==> src/rtl/sprite_pixel_engine.sv <==
// Animated sprite pixel pipeline: box hit -> ROM address -> palette colour; 3-cycle latency, no backpressure.
// Horizontal mirroring is built only when SPRITE_FLIP_EN is defined; flip_h is otherwise ignored.
module sprite_pixel_engine #(
    parameter int SPR_W  = 64,
    parameter int SPR_H  = 64,
    parameter int FRAMES = 4,
    parameter int IDX_W  = 3,
    parameter int HOLD   = 6,
    parameter int LOOP   = 1,
    localparam int ADDR_W = $clog2(SPR_W*SPR_H*FRAMES)
) (
    input  logic              vga_clk,
    input  logic              reset_n,
    input  logic [9:0]        draw_x,
    input  logic [9:0]        draw_y,
    input  logic              blank,
    input  logic [9:0]        sprite_x,
    input  logic [9:0]        sprite_y,
    input  logic              flip_h,
    input  logic              frame_tick,
    input  logic              anim_start,
    output logic [ADDR_W-1:0] rom_addr,
    input  logic [IDX_W-1:0]  rom_q,
    input  logic              pal_we,
    input  logic [IDX_W-1:0]  pal_waddr,
    input  logic [11:0]       pal_wdata,
    output logic [3:0]        red,
    output logic [3:0]        green,
    output logic [3:0]        blue,
    output logic              pixel_valid,
    output logic              anim_done
);

    localparam int FR_W   = (FRAMES > 1) ? $clog2(FRAMES) : 1;
    localparam int HOLD_W = (HOLD > 1) ? $clog2(HOLD) : 1;
    localparam int PAL_N  = 2**IDX_W;

    logic [FR_W-1:0]   r_frame;
    logic [HOLD_W-1:0] r_hold;
    logic              r_done;
    logic [ADDR_W-1:0] r_rom_addr;
    logic              r_vld0;
    logic              r_vld1;
    logic [11:0]       r_rgb;
    logic              r_pix_vld;
    logic [11:0]       r_pal [PAL_N];

    logic [10:0]       w_x_end;
    logic [10:0]       w_y_end;
    logic              w_hit;
    logic [9:0]        w_dx;
    logic [9:0]        w_dy;
    logic [9:0]        w_col;
    logic [ADDR_W-1:0] w_addr;
    logic              w_hold_end;
    logic              w_last;
    logic [FR_W-1:0]   w_frame_nxt;

    // 11-bit box limits so a sprite near x/y=1023 cannot wrap into a low-coordinate hit
    assign w_x_end = {1'b0, sprite_x} + 11'(SPR_W);
    assign w_y_end = {1'b0, sprite_y} + 11'(SPR_H);
    assign w_hit   = (draw_x >= sprite_x) && ({1'b0, draw_x} < w_x_end) &&
                     (draw_y >= sprite_y) && ({1'b0, draw_y} < w_y_end);
    assign w_dx    = draw_x - sprite_x;
    assign w_dy    = draw_y - sprite_y;

`ifdef SPRITE_FLIP_EN
    assign w_col = flip_h ? (10'(SPR_W-1) - w_dx) : w_dx;
`else
    logic w_unused_flip;
    assign w_unused_flip = flip_h;
    assign w_col = w_dx;
`endif

    assign w_addr = ADDR_W'(int'(r_frame) * (SPR_W*SPR_H) + int'(w_dy) * SPR_W + int'(w_col));

    // Stage 0/1: address register plus a valid that tracks each address to its rom_q sample
    always_ff @(posedge vga_clk or negedge reset_n) begin
        if (!reset_n) begin
            r_rom_addr <= '0;
            r_vld0     <= 1'b0;
            r_vld1     <= 1'b0;
        end else begin
            if (w_hit)
                r_rom_addr <= w_addr;
            r_vld0 <= w_hit && blank;
            r_vld1 <= r_vld0;
        end
    end

    always_ff @(posedge vga_clk or negedge reset_n) begin
        if (!reset_n) begin
            r_rgb     <= '0;
            r_pix_vld <= 1'b0;
        end else if (r_vld1 && (rom_q != '0)) begin
            r_rgb     <= r_pal[rom_q];
            r_pix_vld <= 1'b1;
        end else begin
            r_rgb     <= '0;
            r_pix_vld <= 1'b0;
        end
    end

    // Palette read above sees pre-edge contents, so same-cycle write returns old data
    always_ff @(posedge vga_clk or negedge reset_n) begin
        if (!reset_n) begin
            for (int i = 0; i < PAL_N; i++)
                r_pal[i] <= '0;
        end else if (pal_we) begin
            r_pal[pal_waddr] <= pal_wdata;
        end
    end

    always_comb begin
        w_hold_end  = (r_hold == HOLD_W'(HOLD-1));
        w_last      = (r_frame == FR_W'(FRAMES-1));
        w_frame_nxt = r_frame;
        if (!w_last)
            w_frame_nxt = r_frame + 1'b1;
        else if (LOOP != 0)
            w_frame_nxt = '0;
    end

    always_ff @(posedge vga_clk or negedge reset_n) begin
        if (!reset_n) begin
            r_frame <= '0;
            r_hold  <= '0;
            r_done  <= 1'b0;
        end else if (anim_start) begin
            r_frame <= '0;
            r_hold  <= '0;
            r_done  <= 1'b0;
        end else if (frame_tick) begin
            if (w_hold_end) begin
                r_hold  <= '0;
                r_frame <= w_frame_nxt;
                r_done  <= (LOOP == 0) && (w_frame_nxt == FR_W'(FRAMES-1));
            end else begin
                r_hold <= r_hold + 1'b1;
            end
        end
    end

    assign rom_addr    = r_rom_addr;
    assign red         = r_rgb[11:8];
    assign green       = r_rgb[7:4];
    assign blue        = r_rgb[3:0];
    assign pixel_valid = r_pix_vld;
    assign anim_done   = r_done;

endmodule

==> config.mk <==
export PLATFORM = ihp-sg13g2
export DESIGN_NAME = sprite_pixel_engine
export DESIGN_NICKNAME = d
export VERILOG_FILES = /design/src/rtl/sprite_pixel_engine.sv
export SDC_FILE = /design/constraint.sdc
export NUM_CORES = 1
export LEC_CHECK = 0
export BUFFER_PORTS_ARGS = -buffer_cell sg13g2_buf_2
export CORE_ASPECT_RATIO = 0.6
export CORE_MARGIN = 17
export CORE_UTILIZATION = 44
export CTS_CLUSTER_SIZE = 5
export DETAILED_ROUTE_END_ITERATION = 8
export GPL_TIMING_DRIVEN = 0
export PLACE_DENSITY = 0.75
export SYNTH_ARGS = -nofsm -noshare
export SYNTH_HDL_FRONTEND = slang
export SYNTH_SLANG_ARGS = --single-unit
==> constraint.sdc <==
create_clock -name vga_clk -period 2.9 [get_ports vga_clk]
set_input_delay 0.29 -clock vga_clk [delete_from_list [all_inputs] [get_ports vga_clk]]
set_output_delay 0.29 -clock vga_clk [all_outputs]
set_load 0.03 [all_outputs]
==> ihp-sg13g2_excerpts/config.mk <==
# Excerpt of ihp-sg13g2/config.mk
# The design's config.mk overrides what is set with ?=.
export DONT_USE_CELLS += \
sg13g2_lgcp_1 \
sg13g2_sighold \
sg13g2_slgcp_1 \
sg13g2_dfrbp_2
export IO_PLACER_V ?= Metal2
export IO_PLACER_H ?= Metal3
export MIN_ROUTING_LAYER    ?= Metal2
export MAX_ROUTING_LAYER    ?= Metal5
==> ihp-sg13g2_excerpts/tech.lef <==
# Excerpt of ihp-sg13g2/lef/sg13g2_tech.lef
LAYER Metal1
  TYPE ROUTING ;
  DIRECTION HORIZONTAL ;
  PITCH 0.42 ;
  WIDTH 0.16 ;
END Metal1
LAYER Metal2
  TYPE ROUTING ;
  DIRECTION VERTICAL ;
  PITCH 0.48 ;
  WIDTH 0.20 ;
END Metal2
LAYER Metal3
  TYPE ROUTING ;
  DIRECTION HORIZONTAL ;
  PITCH 0.42 ;
  WIDTH 0.20 ;
END Metal3
LAYER Metal4
  TYPE ROUTING ;
  DIRECTION VERTICAL ;
  PITCH 0.48 ;
  WIDTH 0.20 ;
END Metal4
LAYER Metal5
  TYPE ROUTING ;
  DIRECTION HORIZONTAL ;
  PITCH 0.42 ;
  WIDTH 0.20 ;
END Metal5
# Excerpt of ihp-sg13g2/lef/sg13g2_stdcell.lef
SITE CoreSite
  CLASS CORE ;
  SIZE 0.48 BY 3.78 ;
END CoreSite
==> ihp-sg13g2_excerpts/setRC.tcl <==
# Excerpt of ihp-sg13g2/setRC.tcl
# Resistance in kohm and capacitance in pF, per um of wire. Final timing uses extracted values instead.
set_layer_rc -layer Metal2 -resistance 2.53519E-03 -capacitance 1.69121E-04
set_layer_rc -layer Metal3 -resistance 1.54329E-03 -capacitance 1.82832E-04
set_layer_rc -layer Metal4 -resistance 6.31424E-04 -capacitance 1.66454E-04
set_layer_rc -layer Metal5 -resistance 6.84051E-04 -capacitance 8.57431E-05
set_wire_rc -signal -resistance 2.07259E-03 -capacitance 1.73072E-04
set_wire_rc -clock -resistance 2.48603E-03 -capacitance 1.44812E-04
==> ihp-sg13g2_excerpts/cells.lib <==
/* Excerpt of the cell library that the flow read, with its values unchanged. Cells: for some kinds
   of gate, the type with the most total area after synthesis. It also covers part of the worst
   setup path after synthesis. Delay tables are given for some arcs of that path. Where several
   tables fit an arc's edges, the slowest sets its delay; tables that set no delay on this path are
   left out. Further tables are examples, with their first few index points only. Everything else is
   left out. */
/* ihp-sg13g2/lib/sg13g2_stdcell_typ_1p20V_25C.lib */
library (sg13g2_stdcell_typ_1p20V_25C) {
  delay_model : table_lookup;
  capacitive_load_unit (1,pf);
  leakage_power_unit : "1pW";
  time_unit : "1ns";
  voltage_unit : "1V";
  nom_temperature : 25;
  nom_voltage : 1.2;
  operating_conditions (sg13g2_stdcell_typ_1p20V_25C) {
    process : 1;
    temperature : 25;
    voltage : 1.2;
  }
  lu_table_template (TIMING_DELAY_7x7ds1) {
    variable_1 : input_net_transition;
    variable_2 : total_output_net_capacitance;
  }
  power_lut_template (passive_POWER_7x1ds1) {
    variable_1 : input_transition_time;
  }
  cell (sg13g2_a22oi_1) {
    area : 10.8486;
    pin (Y) {
      direction : "output";
      function : "!((A1*A2)+(B1*B2))";
      timing () {
        related_pin : "B2";
        timing_sense : negative_unate;
        timing_type : combinational;
        when : "(A1 * !A2)";
        cell_fall (TIMING_DELAY_7x7ds1) {
          index_1 ("0.0186, 0.0966, 0.174, 0.3294, 0.6408, 1.263, 2.5074");
          index_2 ("0.001, 0.0234, 0.039, 0.0648, 0.108, 0.18, 0.3");
          values ( \
            "0.0346027, 0.128508, 0.192537, 0.297978, 0.474808, 0.768829, 1.25867", \
            "0.0598503, 0.170419, 0.23514, 0.340913, 0.517417, 0.811947, 1.30177", \
            "0.0741788, 0.206527, 0.275347, 0.382694, 0.559502, 0.853616, 1.34394", \
            "0.0935818, 0.263053, 0.343488, 0.461037, 0.642365, 0.936887, 1.42612", \
            "0.1207, 0.346919, 0.449692, 0.590871, 0.795374, 1.10384, 1.59528", \
            "0.156251, 0.466003, 0.601299, 0.786018, 1.0386, 1.39681, 1.92503", \
            "0.202641, 0.623543, 0.812434, 1.06019, 1.39482, 1.84742, 2.47895" \
          );
        }
      }
    }
    pin (A1) {
      direction : "input";
      capacitance : 0.00310361;
    }
    pin (A2) {
      direction : "input";
      capacitance : 0.00309569;
    }
    pin (B1) {
      direction : "input";
      capacitance : 0.00303787;
    }
    pin (B2) {
      direction : "input";
      capacitance : 0.00301539;
    }
  }
  cell (sg13g2_dfrbpq_1) {
    area : 48.9888;
    cell_leakage_power : 510.516;
    pin (Q) {
      direction : "output";
      function : "IQ";
    }
    pin (CLK) {
      direction : "input";
      capacitance : 0.00276968;
      internal_power () {
        rise_power (passive_POWER_7x1ds1) {
          index_1 ("0.0186, 0.0966");
          values ( \
            "0.0110468, 0.0106605" \
          );
        }
      }
    }
    pin (D) {
      direction : "input";
      capacitance : 0.00141962;
    }
    pin (RESET_B) {
      direction : "input";
      capacitance : 0.00508666;
    }
    ff (IQ,IQN) {
      clear : "RESET_B'";
      clocked_on : "CLK";
      next_state : "D";
    }
  }
  cell (sg13g2_mux2_1) {
    area : 18.144;
    cell_leakage_power : 246.339;
    pin (X) {
      direction : "output";
      function : "(!S*A0)+(S*A1)";
    }
    pin (A0) {
      direction : "input";
      capacitance : 0.00278055;
    }
    pin (A1) {
      direction : "input";
      capacitance : 0.00288461;
    }
    pin (S) {
      direction : "input";
      capacitance : 0.00505031;
    }
  }
  cell (sg13g2_nor2b_2) {
    area : 12.7008;
    pin (Y) {
      direction : "output";
      function : "!(A+!B_N)";
      timing () {
        related_pin : "B_N";
        timing_sense : positive_unate;
        timing_type : combinational;
        cell_rise (TIMING_DELAY_7x7ds1) {
          index_1 ("0.0186, 0.0966, 0.174, 0.3294, 0.6408, 1.263, 2.5074");
          index_2 ("0.001, 0.0468, 0.078, 0.1296, 0.216, 0.36, 0.6");
          values ( \
            "0.0785573, 0.213982, 0.30378, 0.452294, 0.700361, 1.11411, 1.80351", \
            "0.116584, 0.252127, 0.34221, 0.490906, 0.739416, 1.15316, 1.84362", \
            "0.14183, 0.278166, 0.368214, 0.51686, 0.765546, 1.17908, 1.86885", \
            "0.178896, 0.316831, 0.406917, 0.555457, 0.803968, 1.21797, 1.90772", \
            "0.230183, 0.372619, 0.462722, 0.611102, 0.859727, 1.27363, 1.96328", \
            "0.299348, 0.451771, 0.541562, 0.690273, 0.938432, 1.35275, 2.04218", \
            "0.39223, 0.563752, 0.653312, 0.801278, 1.05065, 1.46385, 2.15312" \
          );
        }
      }
    }
    pin (A) {
      direction : "input";
      capacitance : 0.00567165;
    }
    pin (B_N) {
      direction : "input";
      capacitance : 0.00268047;
    }
  }
  cell (sg13g2_o21ai_1) {
    area : 9.072;
    cell_leakage_power : 126.64;
    pin (Y) {
      direction : "output";
      function : "!((A1+A2)*B1)";
    }
    pin (A1) {
      direction : "input";
      capacitance : 0.00337155;
    }
    pin (A2) {
      direction : "input";
      capacitance : 0.0033406;
    }
    pin (B1) {
      direction : "input";
      capacitance : 0.00320963;
    }
  }
  cell (sg13g2_or4_1) {
    area : 14.5152;
    pin (X) {
      direction : "output";
      function : "(A+B+C+D)";
      timing () {
        related_pin : "B";
        timing_sense : positive_unate;
        timing_type : combinational;
        cell_fall (TIMING_DELAY_7x7ds1) {
          index_1 ("0.0186, 0.0966, 0.174, 0.3294, 0.6408, 1.263, 2.5074");
          index_2 ("0.001, 0.0234, 0.039, 0.0648, 0.108, 0.18, 0.3");
          values ( \
            "0.181325, 0.268258, 0.309495, 0.371542, 0.469797, 0.630878, 0.897487", \
            "0.207851, 0.294941, 0.336359, 0.39829, 0.496781, 0.65741, 0.924235", \
            "0.227657, 0.315357, 0.35701, 0.419156, 0.517663, 0.678368, 0.945088", \
            "0.258387, 0.349032, 0.391333, 0.45422, 0.553224, 0.714335, 0.981001", \
            "0.302247, 0.398725, 0.442148, 0.507058, 0.606433, 0.768389, 1.03559", \
            "0.357029, 0.466293, 0.512459, 0.57855, 0.680087, 0.842298, 1.10993", \
            "0.432133, 0.563084, 0.615348, 0.686853, 0.790873, 0.955316, 1.22272" \
          );
        }
      }
    }
    pin (A) {
      direction : "input";
      capacitance : 0.00258785;
    }
    pin (B) {
      direction : "input";
      capacitance : 0.00249715;
    }
    pin (C) {
      direction : "input";
      capacitance : 0.00246439;
    }
    pin (D) {
      direction : "input";
      capacitance : 0.00238229;
    }
  }
  cell (sg13g2_xnor2_1) {
    area : 14.5152;
    cell_leakage_power : 194.767;
    pin (Y) {
      direction : "output";
      function : "!(A^B)";
    }
    pin (A) {
      direction : "input";
      capacitance : 0.00562179;
    }
    pin (B) {
      direction : "input";
      capacitance : 0.00508831;
    }
  }
}
* Word level (Yosys, flattened, before mapping)
Cells that the tools add are included.
Storage, ports and cells: word-level logic and storage cells 63, input port bits 65, register bits 131
Operators by class: equal/unequal tests 2, bitwise operators 2, $add $sub $neg 8, $lt $le $gt $ge 7, multiplexer cells 18, reduce and logical (&&, ||, !) cells 10
Operator list (count):
- $bwmux 96 | 1
- $mux 12 | 4
- $bmux 12 s3 | 1
- $demux 12 s3 | 1
- $add 10x7->11 const B | 2
- $lt 10x11->1 | 2
- $ge 10x10->1 | 2
- $add 14x10->14 | 1
- $add 14x14->14 | 1
- $sub 10x10->10 | 1
- $mux 3 | 3
- $ge 4x4->1 const B | 2
- $mux 2 | 4
- $not 3->4 | 2
- $sub 8x8->8 | 1
- $logic_and 1x1->1 | 6
- $lt 4x1->1 const B | 1
- $mux 1 | 4
- $reduce_bool 2->1 | 2
- $add 3x1->3 const B | 1
- $eq 3x3->1 const B | 1
- $reduce_bool 3->1 | 1
- $add 2x1->2 const B | 1
- $eq 2x2->1 const B | 1
- $reduce_and 2->1 | 1

* Logic depth before layout (Yosys ltp)
depth after elaboration 6, gate-level depth with buffers 16, depth with buffers taken out 12

* Least setup slack after synthesis
Ideal clock, no wire load.
kind input to register, start in sprite_x[0], end reg r_rom_addr[13] (netlist: rom_addr[13]), buffers on the path 1, data required time 2781 ps, setup time 119 ps, stages on the path 13, path slack 630 ps, arrival 2151 ps, cell sequence nor2b_2 > o21ai_1 > a221oi_1 > o21ai_1 > a221oi_1 > buf_4 > xnor2_1 > a22oi_1 > or4_1 > and3_1 > or3_1 > or4_1 > nand3_1
On the way: cells in the longest elaborated chain, start to end 5, elaborated cells between the ends (all ways) 8
RTL lines:
- from (decl) | line 17 | input logic [9:0] sprite_x,
- $add 10x7->11 | line 60 | assign w_x_end = {1'b0, sprite_x} + 11'(SPR_W);
- $lt 10x11->1 | line 62 | assign w_hit = (draw_x >= sprite_x) && ({1'b0, draw_x} < w_x_end) &&
- $logic_and 1x1->1 (2 in series) | line 62
- $logic_and 1x1->1 | line 63 | (draw_y >= sprite_y) && ({1'b0, draw_y} < w_y_end);
- to (signal assigned) | line 85 | r_rom_addr <= w_addr;
- to (decl) | line 41 | logic [ADDR_W-1:0] r_rom_addr;
Several ways; a longest one is shown, not always the timed one. A chain may end at the register's enable or synchronous reset.

* Worst setup path in the final report
Same ends and word-level chain as after synthesis.

* Cells and area after synthesis, for the excerpt's cell types
Cells by type:
- dfrbpq_1 | count 118, area of all instances 5780.7 um2
- mux2_1 | count 104, area of all instances 1887.0 um2
- xnor2_1 | count 27, area of all instances 391.9 um2
- o21ai_1 | count 42, area of all instances 381.0 um2
- a22oi_1 | count 14, area of all instances 151.9 um2
- or4_1 | count 4, area of all instances 58.1 um2
- nor2b_2 | count 1, area of all instances 12.7 um2
- types not in the excerpt (28) | count 314, area of all instances 3216.9 um2
- all cells | count 624, area of all instances 11880.2 um2

* Cell delays on the worst setup path before layout
Ideal clock, no wire load.
Start of the path: kind input to register, arrival at the input port 0.2900 ns
Arcs:
- nor2b_2 | timing arc B_N -> Y, transitions rise -> rise, slew at the input 0.0000 ns, load capacitance 0.0185 pF, cell delay 0.1211 ns, arrival at the output 0.4111 ns
- o21ai_1 | timing arc A2 -> Y, transitions rise -> fall, slew at the input 0.0934 ns, load capacitance 0.0143 pF, cell delay 0.1243 ns, arrival at the output 0.5354 ns
- a221oi_1 | timing arc B1 -> Y, transitions fall -> rise, slew at the input 0.1003 ns, load capacitance 0.0126 pF, cell delay 0.2285 ns, arrival at the output 0.7639 ns
- o21ai_1 | timing arc A2 -> Y, transitions rise -> fall, slew at the input 0.2253 ns, load capacitance 0.0058 pF, cell delay 0.1088 ns, arrival at the output 0.8727 ns
- a221oi_1 | timing arc B2 -> Y, transitions fall -> rise, slew at the input 0.0694 ns, load capacitance 0.0039 pF, cell delay 0.1518 ns, arrival at the output 1.0245 ns
- buf_4 | timing arc A -> X, transitions rise -> rise, slew at the input 0.1197 ns, load capacitance 0.0260 pF, cell delay 0.1423 ns, arrival at the output 1.1668 ns
- xnor2_1 | timing arc A -> Y, transitions rise -> rise, slew at the input 0.0467 ns, load capacitance 0.0113 pF, cell delay 0.1257 ns, arrival at the output 1.2925 ns
- a22oi_1 | timing arc B2 -> Y, transitions rise -> fall, slew at the input 0.1278 ns, load capacitance 0.0145 pF, cell delay 0.1376 ns, arrival at the output 1.4301 ns
- or4_1 | timing arc B -> X, transitions fall -> fall, slew at the input 0.1215 ns, load capacitance 0.0084 pF, cell delay 0.2432 ns, arrival at the output 1.6733 ns
- and3_1 | timing arc B -> X, transitions fall -> fall, slew at the input 0.0597 ns, load capacitance 0.0026 pF, cell delay 0.0892 ns, arrival at the output 1.7625 ns
- or3_1 | timing arc A -> X, transitions fall -> fall, slew at the input 0.0216 ns, load capacitance 0.0057 pF, cell delay 0.1499 ns, arrival at the output 1.9124 ns
- or4_1 | timing arc B -> X, transitions fall -> fall, slew at the input 0.0427 ns, load capacitance 0.0029 pF, cell delay 0.1968 ns, arrival at the output 2.1091 ns
- nand3_1 | timing arc C -> Y, transitions fall -> rise, slew at the input 0.0419 ns, load capacitance 0.0014 pF, cell delay 0.0417 ns, arrival at the output 2.1508 ns
At the end point: arrival 2.1508 ns, data required time 2.7810 ns, path slack 0.6302 ns

==> impl_metrics.ini <==
[outcome]
status = finished, violations left
violations = fanout limit

[drt]
drcViolationCount = 0
dr_wl_metal3_um = 11300
wl_metal2_um = 11900
viasPerCell = 6.36
wl_per_cell_um = 29.9
drt_iter0_drc = 254
wirelength_um = 23600
drtPass1Iterations = 4
top_layer = Metal5
routed-wl-metal4_um = 421
vias = 5038
drtAntennaViolNets = 0

[placement]
placed_cell_area_um2 = 12800
io_buffers = 68
placed_cells = 733
gp_congestion = 0.468
place_hpwl_um = 18100

[logic_synthesis]
synthCells = 624
seq_area_frac_synth_pct = 48.7
ys_types = 35
synth_fp_nets = 689
synth_area_leader_cell = dfrbpq_1
ys_warn_count = 1
yosys-top-cells-area = dfrbpq_1 49%, mux2_1 16%, mux4_1 3.8%
syn_area_um2 = 11900
yosysTopAreaCellShare_pct = 48.7
ys_ff_latch = 118
syn_avg_cell_area_um2 = 19.0

[timing]
grt_setup_unrepaired = no
finalClockSkew_ps = 7.59
finalCriticalPeriod_ps = 2460
drv_slew = 0
fin_tns_setup_ps = 0
final-hold-violation-count = 0
fin_crit_sh_pct = 84.7
max-slew-margin-rel_pct = 82.5
fmax_mhz = 407
worst_pin_slew_ps = 439
drv_fanout = 1
setup_viol = 0

[clock_network]
cts_tree = done
cts_root_buf = buf_8
hold_buffers = 0
cts_buffers = 49
clock_latency_ps = 370
cts_sinks = 118
cts_setup_buffers = 0
clkSlewWorstSetupHoldPaths_ps = 20
cts-resized-gates = 0
ctsHtreeMaxLevel = 5
ctsLongestPathBuffers = 3

[die]
nWellTaps = 0
core_area_um2 = 26400
die_area_um2 = 39700
num_io_pins = 93
start_util_pct = 45.0
die_h_um = 161
num_rows = 33
die_w_um = 246

[run]
drv_cap = 0

[global_routing]
grt_pass1_wl_um = 37200
grt_antenna_before_repair = 0
grt_max_degree = 17
grt_use_total_pct = 8.08
grt-ovfl-total = 0
grt_pass1_vias = 5515

[min_path]
hold_path.class = in -> reg
hold_start = anim_start

[setup_path]
startpoint = sprite_x[0]
arrival_ps = 2700
path_max_fanout = 8
start_kind = primary input
cp-end-kind = register
reg2reg_from = r_frame[0]
worstPathRequired_ps = 3140
path_class = in -> reg

[power_and_ir_drop]
power_density_nw_per_um2 = 408
ir_drop_v = 0.00274
p_leak_nw = 869

[cells_and_area]
final_common_cell = dfrbpq_1
final_area_um2 = 14400
final_cells = 792
drive_above_1_share_pct = 16.9
fin_nets = 849
diodes = 0
area_growth_pct = 20.8
final_cell_mix = 118 x dfrbpq_1, 104 x mux2_1, 81 x buf_1, 68 x buf_2, 49 x nand2_1
through the flow:
stage / power, mW / util [%] / hold WS [ps] / worst slack [ps]
floorplan: 3.31 / - / 184 / 630
finish: 5.85 / 54.4 / 80.6 / 444
detailed placement: 3.58 / 48.5 / 185 / 98.3
global placement: 3.56 / 47.3 / 185 / 126
global route: 6.07 / 54.4 / 55.2 / 309
CTS: 5.87 / 54.4 / 57.8 / 486
state kept, by name (all words and copies together), names as in the netlist:
register     count
r_hold           3
pixel_valid      1
rom_addr        14
r_frame          2
r_pal           84
r_vld0           1
r_vld1           1
r_rgb           12
critical path, cell delays in order:
cell and delay [ps]:
buf_2 60, nor2b_2 150, o21ai_1 170, a221oi_1 310, o21ai_1 140, a221oi_1 200
buf_4 170, xnor2_1 140, a22oi_1 220, nor4_2 260, or3_1 150, nand4_1 160
or4_1 210, nand3_1 50
where the power goes:
part           switching, mW  internal (mW)
logic                  0.407          0.393
clock network          0.635           1.64
registers              0.123           2.65
total                   1.17           4.69
final timing paths:
| kind | endpoint | cells past startpoint | slack (ps) |
|---|---|---|---|
| max | rom_addr[13] | 14 | 440 |
| min | r_hold[2] | 2 | 80 |
| max reg2reg | rom_addr[13] | 7 | 1950 |
| min reg2reg | r_vld1 | 0 | 190 |
| max in group asynchronous | pixel_valid | 5 | 1950 |
| min in group asynchronous | rom_addr[4] | 2 | 260 |
cells by family after synthesis:
family                 count (synthesis)  synth area share [%]
multiplexers                         117                  19.9
XOR/XNOR                              36                  4.40
AO/OA/AOI/OAI                        101                  8.72
AND/OR/NAND/NOR                      179                  13.3
flip-flops                           118                  48.7
other                                  1                0.0611
buffers and inverters                 72                  4.93
layer usage:
layer / vias to the layer above / track usage [%]
Metal4: 4 / 0.0784
Metal2: 2338 / 18.7
Metal3: 76 / 14.1
Metal5: - / 0
Metal1: 2620 / -
cell usage after synthesis, drive strengths merged:
master,n
or4,6
a221oi,12
a21oi,25
nand2,49
or3,4
and2,18
nor3,10
nor4,2
nand2b,20
nor2b,13
and4,3
buf,47
nor2,32
xnor2,27
nand3,11
mux4,12
nand4,5
tielo,1
inv,25
xor2,9
a22oi,14
mux2,105
dfrbpq,118
a21o,8
o21ai,42
and3,2
or2,4
cell type report:
type,instances,area (um2)
Fill cell,1378,12100
Sequential cell,118,5780
Multi-Input combinational cell,433,5510
Clock buffer,49,1500
Timing Repair Buffer,109,914
Buffer,47,419
Inverter,25,167
Clock inverter,10,54.4
Tie cell,1,7.26
No activity file was read; power rests on OpenSTA's default activity.
